==> config.mk <==
export PLATFORM = asap7
export DESIGN_NAME = ln4017_bcd_tally
export DESIGN_NICKNAME = d
export VERILOG_FILES = /design/src/rtl/ln4017_pkg.sv /design/src/rtl/ln4017_sync.sv /design/src/rtl/ln4017_bcd_tally.sv
export SDC_FILE = /design/constraint.sdc
export NUM_CORES = 1
export LEC_CHECK = 0
export ABC_AREA = 1
export BUFFER_PORTS_ARGS = -buffer_cell BUFx4_ASAP7_75t_R
export CAP_MARGIN = 25
export CORE_MARGIN = 1
export CORE_UTILIZATION = 30
export CORNER = TC
export DETAILED_ROUTE_END_ITERATION = 8
export PLACE_DENSITY = 0.53
export SYNTH_ARGS = -nofsm -noshare
export SYNTH_HDL_FRONTEND = slang
export SYNTH_SLANG_ARGS = --single-unit
==> constraint.sdc <==
# times in ps, capacitances in fF
create_clock -name cp0 -period 400 [get_ports cp0]
set_input_delay 20 -clock cp0 [delete_from_list [all_inputs] [get_ports cp0]]
set_output_delay 20 -clock cp0 [all_outputs]
set_load 5 [all_outputs]
==> src/rtl/ln4017_pkg.sv <==
// Shared constants and decode helpers for logic consuming the ln4017 decade counter.
package ln4017_pkg;

    localparam logic [9:0] ONEHOT_RESET = 10'b1;
    localparam logic [3:0] BCD_MAX      = 4'd9;

    typedef struct packed {
        logic       legal;
        logic [3:0] bcd;
    } onehot_dec_t;

    typedef struct packed {
        logic       carry;
        logic [3:0] bcd;
    } bcd_inc_t;

    // legal only reports "exactly one bit set"; carry-output consistency is checked by the caller.
    function automatic onehot_dec_t onehot_to_bcd(input logic [9:0] q);
        onehot_dec_t r;
        int unsigned n;
        r.bcd = 4'd0;
        n     = 0;
        for (int i = 0; i < 10; i++) begin
            if (q[i]) begin
                n     = n + 1;
                r.bcd = 4'(i);
            end
        end
        r.legal = (n == 1);
        return r;
    endfunction

    function automatic bcd_inc_t bcd_inc(input logic [3:0] v);
        bcd_inc_t r;
        if (v >= BCD_MAX) begin
            r.carry = 1'b1;
            r.bcd   = 4'd0;
        end else begin
            r.carry = 1'b0;
            r.bcd   = v + 4'd1;
        end
        return r;
    endfunction

endpackage

==> src/rtl/ln4017_sync.sv <==
// Multi-flop synchroniser with a configurable reset value, so the chain can
// come out of reset holding a known-legal upstream state.
module ln4017_sync #(
    parameter int              W       = 1,
    parameter int              STAGES  = 2,
    parameter logic [W-1:0]    RST_VAL = '0
) (
    input  logic         clk_i,
    input  logic         rst_i,
    input  logic [W-1:0] d_i,
    output logic [W-1:0] q_o
);

    logic [W-1:0] stg_q [STAGES];

    always_ff @(posedge clk_i or posedge rst_i) begin
        if (rst_i) begin
            for (int i = 0; i < STAGES; i++) begin
                stg_q[i] <= RST_VAL;
            end
        end else begin
            stg_q[0] <= d_i;
            for (int i = 1; i < STAGES; i++) begin
                stg_q[i] <= stg_q[i-1];
            end
        end
    end

    assign q_o = stg_q[STAGES-1];

endmodule

==> src/rtl/ln4017_bcd_tally.sv <==
// BCD tally downstream of an ln4017: units from the synchronised one-hot count,
// NDEC ripple-BCD decades advanced by each upstream 9->0 rollover.
module ln4017_bcd_tally
    import ln4017_pkg::*;
#(
    parameter int NDEC        = 3,
    parameter int SYNC_STAGES = 2
) (
    input  logic              cp0,
    input  logic              mr,
    input  logic              en,
    input  logic              clr,
    input  logic [9:0]        in_q,
    input  logic              in_q59_b,
    output logic [3:0]        units,
    output logic [4*NDEC-1:0] decades,
    output logic              carry_pulse,
    output logic              ovf,
    output logic              err
);

    logic [9:0] s_q;
    logic       s_c;

    ln4017_sync #(
        .W       (10),
        .STAGES  (SYNC_STAGES),
        .RST_VAL (ONEHOT_RESET)
    ) u_sync_q (
        .clk_i (cp0),
        .rst_i (mr),
        .d_i   (in_q),
        .q_o   (s_q)
    );

    ln4017_sync #(
        .W       (1),
        .STAGES  (SYNC_STAGES),
        .RST_VAL (1'b1)
    ) u_sync_c (
        .clk_i (cp0),
        .rst_i (mr),
        .d_i   (in_q59_b),
        .q_o   (s_c)
    );

    logic              s_c_d_q;
    logic [3:0]        units_q, units_d;
    logic              carry_q, carry_d;
    logic              ovf_q, ovf_d;
    logic              err_q, err_d;
    logic              ill_q;
    logic [4*NDEC-1:0] dec_q, dec_d;

    onehot_dec_t dec;
    logic        legal;
    logic        rollover;
    logic        count_en;

    assign dec      = onehot_to_bcd(s_q);
    assign legal    = dec.legal && (s_c == ~|s_q[9:5]);
    assign rollover = s_c & ~s_c_d_q;
    assign count_en = rollover & en & ~clr;

    // inc[g] is the increment arriving at nibble g; inc[NDEC] means all nibbles wrapped.
    logic [NDEC:0] inc;
    assign inc[0] = count_en;

    for (genvar g = 0; g < NDEC; g++) begin : g_dec
        bcd_inc_t nib;
        assign nib        = bcd_inc(dec_q[4*g +: 4]);
        assign inc[g+1]   = inc[g] & nib.carry;
        assign dec_d[4*g +: 4] = clr    ? 4'd0    :
                                 inc[g] ? nib.bcd : dec_q[4*g +: 4];
    end

    always_comb begin
        units_d = legal ? dec.bcd : units_q;
        carry_d = count_en;
        ovf_d   = clr ? 1'b0 : (ovf_q | inc[NDEC]);
        // A single illegal sample is tolerated as transition skew; two in a row are not.
        err_d   = clr ? 1'b0 : (err_q | (~legal & ill_q));
    end

    always_ff @(posedge cp0 or posedge mr) begin
        if (mr) begin
            s_c_d_q <= 1'b1;
            units_q <= 4'd0;
            carry_q <= 1'b0;
            ovf_q   <= 1'b0;
            err_q   <= 1'b0;
            ill_q   <= 1'b0;
            dec_q   <= '0;
        end else begin
            s_c_d_q <= s_c;
            units_q <= units_d;
            carry_q <= carry_d;
            ovf_q   <= ovf_d;
            err_q   <= err_d;
            ill_q   <= ~legal;
            dec_q   <= dec_d;
        end
    end

    assign units       = units_q;
    assign decades     = dec_q;
    assign carry_pulse = carry_q;
    assign ovf         = ovf_q;
    assign err         = err_q;

endmodule

==> flow_metrics.tcl, run 1 <==
set metrics [dict create \
    n_antenna_cell 0 \
    htreeDepth 2 \
    swShare_pct 39.38 \
    finalWirelength_um 457 \
    cp_slowest_stage_delay_ps 97 \
    critPathBufInv 1 \
    switching_power_uw 110.8 \
    grt_first_pass_wirelength_um 783 \
    numCtsBuffers 5 \
    globalRoute.totalOverflow 0 \
    synthArstFlopShare_pct 100.0 \
    dr.first_iter.drc_count 22 \
    worstMarginPinSlew_ps 195.8 \
    cp_max_fo 6 \
    clk_latency_ps 58 \
    ys_types 30 \
    crit_family "flip-flops" \
    wl_per_cell_um 1.166 \
    cts_sinks 43 \
    synth-simple-area-share_pct 19.19 \
    clockPowerShare_pct 23.8 \
    final.setup.tns_ps 0 \
    synth_cells 204 \
    avgSynthCellArea_um2 0.1482 \
    grt_pass1_vias 1802 \
    num_vias 1949 \
    hold_ws_ps -0.1361 \
    die_x_um 12.04 \
    synthAdderAreaFrac_pct 0 \
    hold_class "input pin to async pin" \
    timing.fmax_mhz 3326 \
    final_common_cell "INVx1" \
    yosys-top-cells-area "DFFASRHQNx1 54%, INVx1 6.5%, OAI21x1 6.2%" \
    period_minus_slack_ps 300.7 \
    synth_xor_area_share_pct 1.688 \
    dpl.hpwl_um 345.6 \
    crit_required_ps 439 \
    drv_slew 0 \
    clockBufferDepth 2 \
    setup_viol 0 \
    status "finished with violations" \
    cts_tree "done" \
    synthFlopType "DFFASRHQNx1" \
    row_count 36 \
    ys_ff_latch 43 \
    numPortBuffers 33 \
    grt_use_total_pct 4.061 \
    dieArea_um2 144.9 \
    initial_core_util_pct 31.14 \
    drc_errors 0 \
    nNetsFinal 334 \
    max_slew_margin_pct 38.82 \
    leakage_nw 26.85 \
    synth_area_um2 30.24 \
    maxCapViolCount 0 \
    internal_power_uw 170.5 \
    arrival_ps 340 \
    cts_root_buf "BUFx2" \
    vias_per_cell 4.972 \
    yosysSeqAreaShare_pct 53.91 \
    rsz0062_at_grt "no" \
    violations "hold timing" \
    setup_slack_ps 99.34 \
    end_kind "register" \
    synth_comb_area_leader "simple AND/OR/NAND/NOR gates" \
    p_seq_share_pct 43.2 \
    totalPowerFinal_uw 281.4 \
    drive_gt1_share_pct 33.75 \
    dr.pass1.iters 3 \
    finalHoldViolCount 1 \
    io-pin-count 34 \
    cts.repair.resized 0 \
    yosysWarningCount 1 \
    clk_pin_slew_ps 48 \
    core_area_um2 97.10 \
    start_kind "register" \
    syn_to_final_growth_pct 34.86 \
    synth_top_area_share_pct 53.91 \
    netlist.top_cell.by_area "DFFASRHQNx1" \
    final.period_utilization_pct 75.17 \
    final.setup_skew_ps 6.109 \
    preCtsSetupSlack_ps 105.0 \
    path_class "register to register" \
    vdd_ir_drop_max_uv 1897 \
    synth_compound_area_share_pct 16.68 \
    slowest_stage "DFFASRHQNx1" \
    powerDensity_mw_per_mm2 6900 \
    place_congestion 0.5430 \
    worstPathCellList "XOR2x1 -> XOR2x1 -> AO21x2 -> NOR2x2 -> NAND2x2 -> INVx4 -> NAND2x2 -> OAI21x1" \
    grt_start_max_net_pins 44 \
    mostFrequentLayoutCells "44 x INVx1, 43 x DFFASRHQNx1, 43 x TIEHIx1" \
    power_frac_comb_pct 32.9 \
    cts_setup_buffers 0 \
    die_h_um 12.04 \
    antenna_left 0 \
]
## area by class of cell
class | instances | area, µm²
Fill cell | 551 | 56.32
Sequential cell | 43 | 16.30
Multi-Input combinational cell | 108 | 11.36
Timing Repair Buffer | 69 | 5.992
Inverter | 49 | 2.245
Tap cell | 72 | 2.100
Tie cell | 43 | 1.881
Clock inverter | 3 | 0.5395
Clock buffer | 5 | 0.3645
## registers in the layout (all words and copies together) (netlist names)
register and count:
err 1, u_sync_c.q_o 1, u_sync_c.stg_q 1, units 4, decades 12, ill_q 1, s_c_d_q 1, u_sync_q.q_o 10
ovf 1, carry_pulse 1, u_sync_q.stg_q 10
## per-layer routing
| layer | part of all wire (%) | routed length, µm | track usage (%) |
|---|---|---|---|
| M3 | 47 | 217 | 7.744 |
| M4 | 6.1 | 28 | 1.439 |
| M2 | 42 | 192 | 9.018 |
| M6 | 0 | 0 | 0 |
| M5 | 3.9 | 18 | 1.796 |
| M7 | 0 | 0 | 0 |
## logic make-up (layout without fill, tap and decap cells)
group	Yosys count	after routing
AOI/OAI and AO/OA	46	46
DFF	43	43
xor gates and xnor gates	3	3
buffers and inverters	52	126
and+or+nand+nor	59	59
other	1	43
## power groups by stage
stage	sequential, mW	clock, mW	combinational, mW
after detailed placement	0.125	0	0.0875
after global routing	0.123	0.0735	0.0972
final	0.122	0.0671	0.0927
after floorplan	0.123	0	0.0656
after CTS	0.122	0.0696	0.0934
after global placement	0.125	0	0.0874
## cell usage after synthesis (2+ instances only)
cell type,count
AO22x1,2
NAND2x2,3
OR5x1,2
AO21x2,2
INVx2,3
XOR2x1,2
AND2x2,14
AO21x1,14
NAND3x1,3
NAND2x1,12
OAI21x1,16
DFFASRHQNx1,43
AND3x1,5
AOI21x1,7
NOR2x1,15
NOR2x2,2
OA21x2,2
INVx1,45
## stage by stage
step / area, µm² / util [%] / cells
6_report: 40.78 / 42.00 / 392
4_1_cts: 40.78 / 42.00 / 392
2_1_floorplan: 32.08 / - / 246
3_5_place_dp: 37.25 / 38.36 / 348
3_3_place_gp: 37.25 / 38.36 / 348
5_1_grt: 40.78 / 42.00 / 392
## what timing repair did
item	CTS	global route
endpoints found under the setup margin	0	0
hold buffers	36	0
hold endpoints to repair	15	0
## worst paths after layout
| check | from | to | slack (ps) | cells after the start |
|---|---|---|---|---|
| max | u_sync_q.q_o[1] | units[2] | 99 | 8 |
| min | mr | u_sync_q.stg_q[12] | -0.1 | 2 |
| max reg2reg | u_sync_q.q_o[1] | units[2] | 99 | 8 |
| min reg2reg | u_sync_c.stg_q[1] | u_sync_c.q_o | 39 | 1 |
| max in group asynchronous | mr | s_c_d_q | 307 | 2 |
| min in group cp0 | clr | ovf | 6 | 4 |
(Power assumes the default switching activity.)
==> run 2, diff against run 1 <==
Clock period 400 ps to 310 ps, I/O delays scaled along.
==> run 2 against run 1 <==
The run now ends clean. Sequential share of layout area is 0.085 points lower. Fmax is 3.1% higher. Via count is 0.82% higher. Register-to-register slack worse by 81 ps. Global-route usage is 0.074 points higher. Wire length stayed put. Sequential power is 29% higher. Setup slack worse by 81 ps. Critical endpoint is now units[1].
==> flow_metrics.tcl, run 2 (synthesis gave the netlist of run 1 again) <==
set metrics [dict create \
    dr.pass1.iters 2 \
    cts_sinks 43 \
    start_kind "register" \
    slowest_stage "DFFASRHQNx1" \
    wl_m2_um 189 \
    preCtsSetupSlack_ps 13.91 \
    swShare_pct 36.99 \
    largest_register_ffs 12 \
    dr.first_iter.drc_count 35 \
    r2r_cells 8 \
    r2r_slack_ps 18 \
    dpl.hpwl_um 358.1 \
    numPortBuffers 33 \
    final_area_um2 40.87 \
    globalRoute.totalOverflow 0 \
    setup_slack_ps 18.40 \
    n_antenna_cell 0 \
    initial_core_util_pct 31.14 \
    leakage_nw 27.22 \
    numCtsBuffers 5 \
    grt_use_total_pct 4.135 \
    setup_viol 0 \
    final.setup_skew_ps 5.694 \
    instances_no_fill 395 \
    clockPowerShare_pct 24.1 \
    internal_power_uw 230.2 \
    clk_latency_ps 56 \
    grt_pass1_vias 1920 \
    vias_per_cell 4.975 \
    status "finished clean" \
    worstMarginPinSlew_ps 146.7 \
    place_congestion 0.5433 \
    wl_per_cell_um 1.157 \
    drc_errors 0 \
    hold_ws_ps 5.070 \
    clockBufferDepth 2 \
    io-pin-count 34 \
    arrival_ps 328 \
    cts_root_buf "BUFx2" \
    htreeDepth 2 \
    end_kind "register" \
    grt_first_pass_wirelength_um 796 \
    drv_slew 0 \
    cp_slowest_stage_delay_ps 92 \
    core_area_um2 97.10 \
    worstSetupEndpoint "units[1]" \
    cp_max_fo 6 \
    syn_to_final_growth_pct 35.15 \
    clk_pin_slew_ps 41 \
    cts.repair.resized 0 \
    die_x_um 12.04 \
    finalWirelength_um 457 \
    dr_wl_m3_um 223 \
    path_class "register to register" \
    r2r-end "units[1]" \
    switching_power_uw 135.2 \
    crit_required_ps 347 \
    timing.fmax_mhz 3429 \
    rsz0062_at_grt "no" \
    mostFrequentLayoutCells "44 x INVx1, 43 x DFFASRHQNx1, 43 x TIEHIx1" \
    period_minus_slack_ps 291.6 \
    cts_tree "done" \
    dp.cells 349 \
    nNetsFinal 337 \
    die_h_um 12.04 \
    powerDensity_mw_per_mm2 8942 \
    row_count 36 \
    p_seq_share_pct 43.0 \
    worstPathCellList "XOR2x1 -> XOR2x1 -> AO21x2 -> NOR2x2 -> NAND2x2 -> INVx4 -> NAND2x2 -> OAI21x1" \
    grt_start_max_net_pins 33 \
    drive_gt1_share_pct 34.37 \
    power_frac_comb_pct 33.0 \
    num_vias 1965 \
    vdd_ir_drop_max_uv 2218 \
    final.period_utilization_pct 94.06 \
    hold_class "input pin to register" \
    place_area_um2 37.34 \
    finalHoldViolCount 0 \
    final.setup.tns_ps 0 \
    crit_start "u_sync_q.q_o[1]" \
    dieArea_um2 144.9 \
    final_common_cell "INVx1" \
    antenna_left 0 \
    reg2reg_from "u_sync_q.q_o[1]" \
    maxCapViolCount 0 \
    max_slew_margin_pct 54.17 \
    m4_length_um 24 \
]
-- run 2: cell count changes in the layout (fill, tap and decap cells not counted) --
cell / change
BUFx10: +1
BUFx2: +1
BUFx3: +2
CKINVDCx5p33: -1
INVx4: +2
INVx5: -1
INVx6: -1
-- run 2: how the worst min path moves through the flow --
stage	cells past startpoint	slack (ps)	from	end
finish	4	5	clr	ovf
global route	4	2	in_q[7]	u_sync_q.stg_q[17]
CTS	4	4	clr	ovf
detailed placement	1	28	in_q[7]	u_sync_q.stg_q[17]
global placement	1	28	in_q[3]	u_sync_q.stg_q[13]
floorplan	0	5	in_q59_b	u_sync_c.stg_q[1]
-- run 2: metrics by stage --
stage               util, %  total power, mW
CTS                   42.00           0.3704
global route          42.09           0.3811
floorplan                 -           0.2437
detailed placement    38.45           0.2750
finish                42.09           0.3654
global placement      38.45           0.2747
-- run 2: critical path: cells and delay by family (launching register included) --
family | cells | cell delay (ps)
AO/OA/AOI/OAI | 2 | 47
XOR/XNOR | 2 | 74
buffers and inverters | 1 | 12
flip-flops | 1 | 92
AND/OR/NAND/NOR | 3 | 47
-- run 2: per-layer routing --
layer | global-route usage (%) | vias to the layer above | part of all wire [%]
M5 | 1.964 | 0 | 4.4
M3 | 8.077 | 61 | 49
M1 | - | 817 | -
M2 | 8.916 | 1066 | 41
M6 | 0 | 0 | 0
M4 | 1.358 | 21 | 5.3
M7 | 0 | - | 0
-- run 2: final cells by class --
class                      instances  area (µm²)
fill                             535       56.24
sequential                        43       16.30
multi-input combinational        108       11.36
timing repair buffer              72       6.240
inverter                          49       2.245
tap                               72       2.100
tie                               43       1.881
clock buffer                       6      0.5686
clock inverter                     2      0.1750
-- run 2: power by group through the flow --
stage	Combinational, mW	Clock (mW)	Sequential (mW)
final	0.121	0.0879	0.157
after global routing	0.126	0.0966	0.158
after CTS	0.121	0.0921	0.157
after detailed placement	0.113	0	0.162
after global placement	0.113	0	0.162
after floorplan	0.0846	0	0.159
-- run 2: timing repair --
action,in CTS,in global routing
endpoints found under the setup margin,0,3
setup buffers,0,1
endpoints found under the hold margin,41,0
hold buffers,37,0
==> run 3, diff against run 2 <==
Settings changed: SYNTH_HIERARCHICAL from default to 1, SYNTH_MINIMUM_KEEP_SIZE from default to 0.
==> run 3 against run 2 <==
Wire length rose by 7.4%. Critical endpoint is now decades[10]. Worst hold slack worse by 2.1 ps. Setup slack improved by 10 ps. Critical path type unchanged. Flip-flop and latch count unchanged. Via count increased by 1.9%. Sequential share of layout area fell by 0.73 points.
==> flow_metrics.tcl, run 3 <==
set metrics [dict create \
    nNetsFinal 349 \
    dr_wl_m3_um 229 \
    crit_required_ps 349 \
    start_kind "register" \
    syn_to_final_growth_pct 32.24 \
    finalWirelength_um 491 \
    yosys-top-cells-area "DFFASRHQNx1 52%, INVx3 5.6%, INVx1 5.3%" \
    io-pin-count 34 \
    cts.repair.resized 0 \
    cts_sinks 43 \
    synthFlopType "DFFASRHQNx1" \
    grt_pass1_vias 1928 \
    n_antenna_cell 0 \
    clockBufferDepth 2 \
    core_area_um2 102.0 \
    cp_slowest_stage_delay_ps 73 \
    cts_root_buf "BUFx2" \
    maxCapViolCount 0 \
    multi_input_area_um2 10.91 \
    max_slew_margin_pct 63.91 \
    yosysWarningCount 34 \
    drc_errors 0 \
    finalHoldViolCount 0 \
    num_vias 2003 \
    setup_viol 0 \
    synth_cells 223 \
    cp_max_fo 6 \
    grt_first_pass_wirelength_um 845 \
    grt_use_total_pct 4.349 \
    globalRoute.totalOverflow 0 \
    dr.pass1.iters 4 \
    mostFrequentLayoutCells "45 x BUFx2, 43 x DFFASRHQNx1, 43 x TIEHIx1" \
    vias_per_cell 4.897 \
    dp.cells 362 \
    vdd_ir_drop_max_uv 1954 \
    instances_no_fill 409 \
    dpl.hpwl_um 372.9 \
    synth_area_um2 31.48 \
    numCtsBuffers 5 \
    status "finished clean" \
    drv_slew 0 \
    final.period_utilization_pct 90.72 \
    worstMarginPinSlew_ps 115.5 \
    clk_latency_ps 57 \
    row_count 37 \
    synthArstFlopShare_pct 100.0 \
    antenna_left 0 \
    dieArea_um2 149.9 \
    period_minus_slack_ps 281.2 \
    avgSynthCellArea_um2 0.1412 \
    dr.first_iter.drc_count 53 \
    ff_latch_area_um2 16.30 \
    worstPathCellList "AND2x2 -> AO21x1 -> NAND2x1 -> NAND2x2 -> NOR2x1 -> INVx1 -> AO21x1 -> AND2x2" \
    n_fill_cell 522 \
    synth_top_area_share_pct 51.78 \
    initial_core_util_pct 30.87 \
    yosysSeqAreaShare_pct 51.78 \
    die_x_um 12.24 \
    powerDensity_mw_per_mm2 7353 \
    netlist.top_cell.by_area "DFFASRHQNx1" \
    m4_length_um 32 \
    rsz0062_at_grt "no" \
    timing.fmax_mhz 3556 \
    ys_types 26 \
    place_congestion 0.5354 \
    clk_pin_slew_ps 41 \
    leakage_nw 28.45 \
    numPortBuffers 33 \
    htreeDepth 2 \
    arrival_ps 320 \
    wl_per_cell_um 1.200 \
    yosysMostFrequentCell "DFFASRHQNx1" \
    slowest_stage "DFFASRHQNx1" \
    cts_tree "done" \
    synth_commonest_cells "43 x DFFASRHQNx1, 38 x INVx1, 24 x INVx3" \
    largest_register_ffs 12 \
    wl_m2_um 208 \
    path_class "register to register" \
    ys_ff_latch 43 \
    hold_class "input pin to register" \
    grt_start_max_net_pins 21 \
    die_h_um 12.24 \
    final.setup.tns_ps 0 \
    final.setup_skew_ps 6.424 \
    end_kind "register" \
    final_common_cell "BUFx2" \
    drive_gt1_share_pct 38.21 \
]
run 3: layer usage:
metal  vias to the layer above  GRT usage (%)  share of wire (%)
M7                           -              0                  0
M6                           0              0                  0
M5                           0          1.907                4.3
M4                          20          1.604                6.5
M3                          71          8.024                 47
M2                        1073          9.941                 42
M1                         839              -                  -
run 3: area by class of cell:
type,instances,share of cell area [%]
clock inverter,2,0.3503
tap,74,5.184
tie,43,4.518
clock buffer,6,1.051
inverter,62,8.196
multi-input combinational,105,26.20
timing repair buffer,74,15.34
sequential,43,39.16
run 3: cell families (layout without fill, tap and decap cells):
logic type                 after synthesis  count (layout)  share of synthesized area (%)
AOI/OAI and AO/OA                       44              44                          14.87
xor gates and xnor gates                 4               4                          2.084
adders and majority gates                1               1                         0.4169
buffers and inverters                   72             144                          13.15
DFF                                     43              43                          51.78
other                                    3              43                         0.4169
and+or+nand+nor                         56              56                          17.28
run 3: worst paths after layout:
| path | end | startpoint | slack (ps) | depth (start not counted) |
|---|---|---|---|---|
| setup / recovery | decades[10] | decades[1] | 29 | 8 |
| hold / removal | carry_pulse | en | 3 | 3 |
| setup reg to reg | decades[10] | decades[1] | 29 | 8 |
| hold reg to reg | u_sync_q/q_o[2] | u_sync_q/stg_q[12] | 48 | 1 |
| max in group asynchronous | ill_q | mr | 229 | 4 |
| min in group asynchronous | decades[6] | mr | 5 | 3 |
run 3: where the power goes:
part / internal [mW] / leakage, nW / switching [mW]
combinational: 0.0397 / 20.7 / 0.0507
clock: 0.0224 / 0.563 / 0.0548
sequential: 0.130 / 7.18 / 0.00812
run 3: what timing repair did:
item | 4_1_cts | 5_1_grt
endpoints found under the hold margin | 46 | 1
hold buffers | 38 | 1
setup buffers | 0 | 0
run 3: metrics by stage:
stage                     util, %  setup WS (ps)  power (mW)  instance area, µm²  hold slack (ps)
after floorplan                 -          28.08      0.2050               33.23           -5.531
after global placement      37.47          35.09      0.2256               38.20            25.51
after detailed placement    37.47          33.17      0.2260               38.20            25.40
after CTS                   40.76          30.27      0.3092               41.55           0.4028
after global routing        40.83          16.17      0.3200               41.63            2.094
final                       40.83          28.78      0.3061               41.63            2.986
run 3: worst max-delay path: cells and delay by family (launching register included):
kind | cells | cell delay [ps]
buf+inv | 1 | 22
compound gates | 2 | 47
flops | 1 | 73
simple gates | 5 | 122
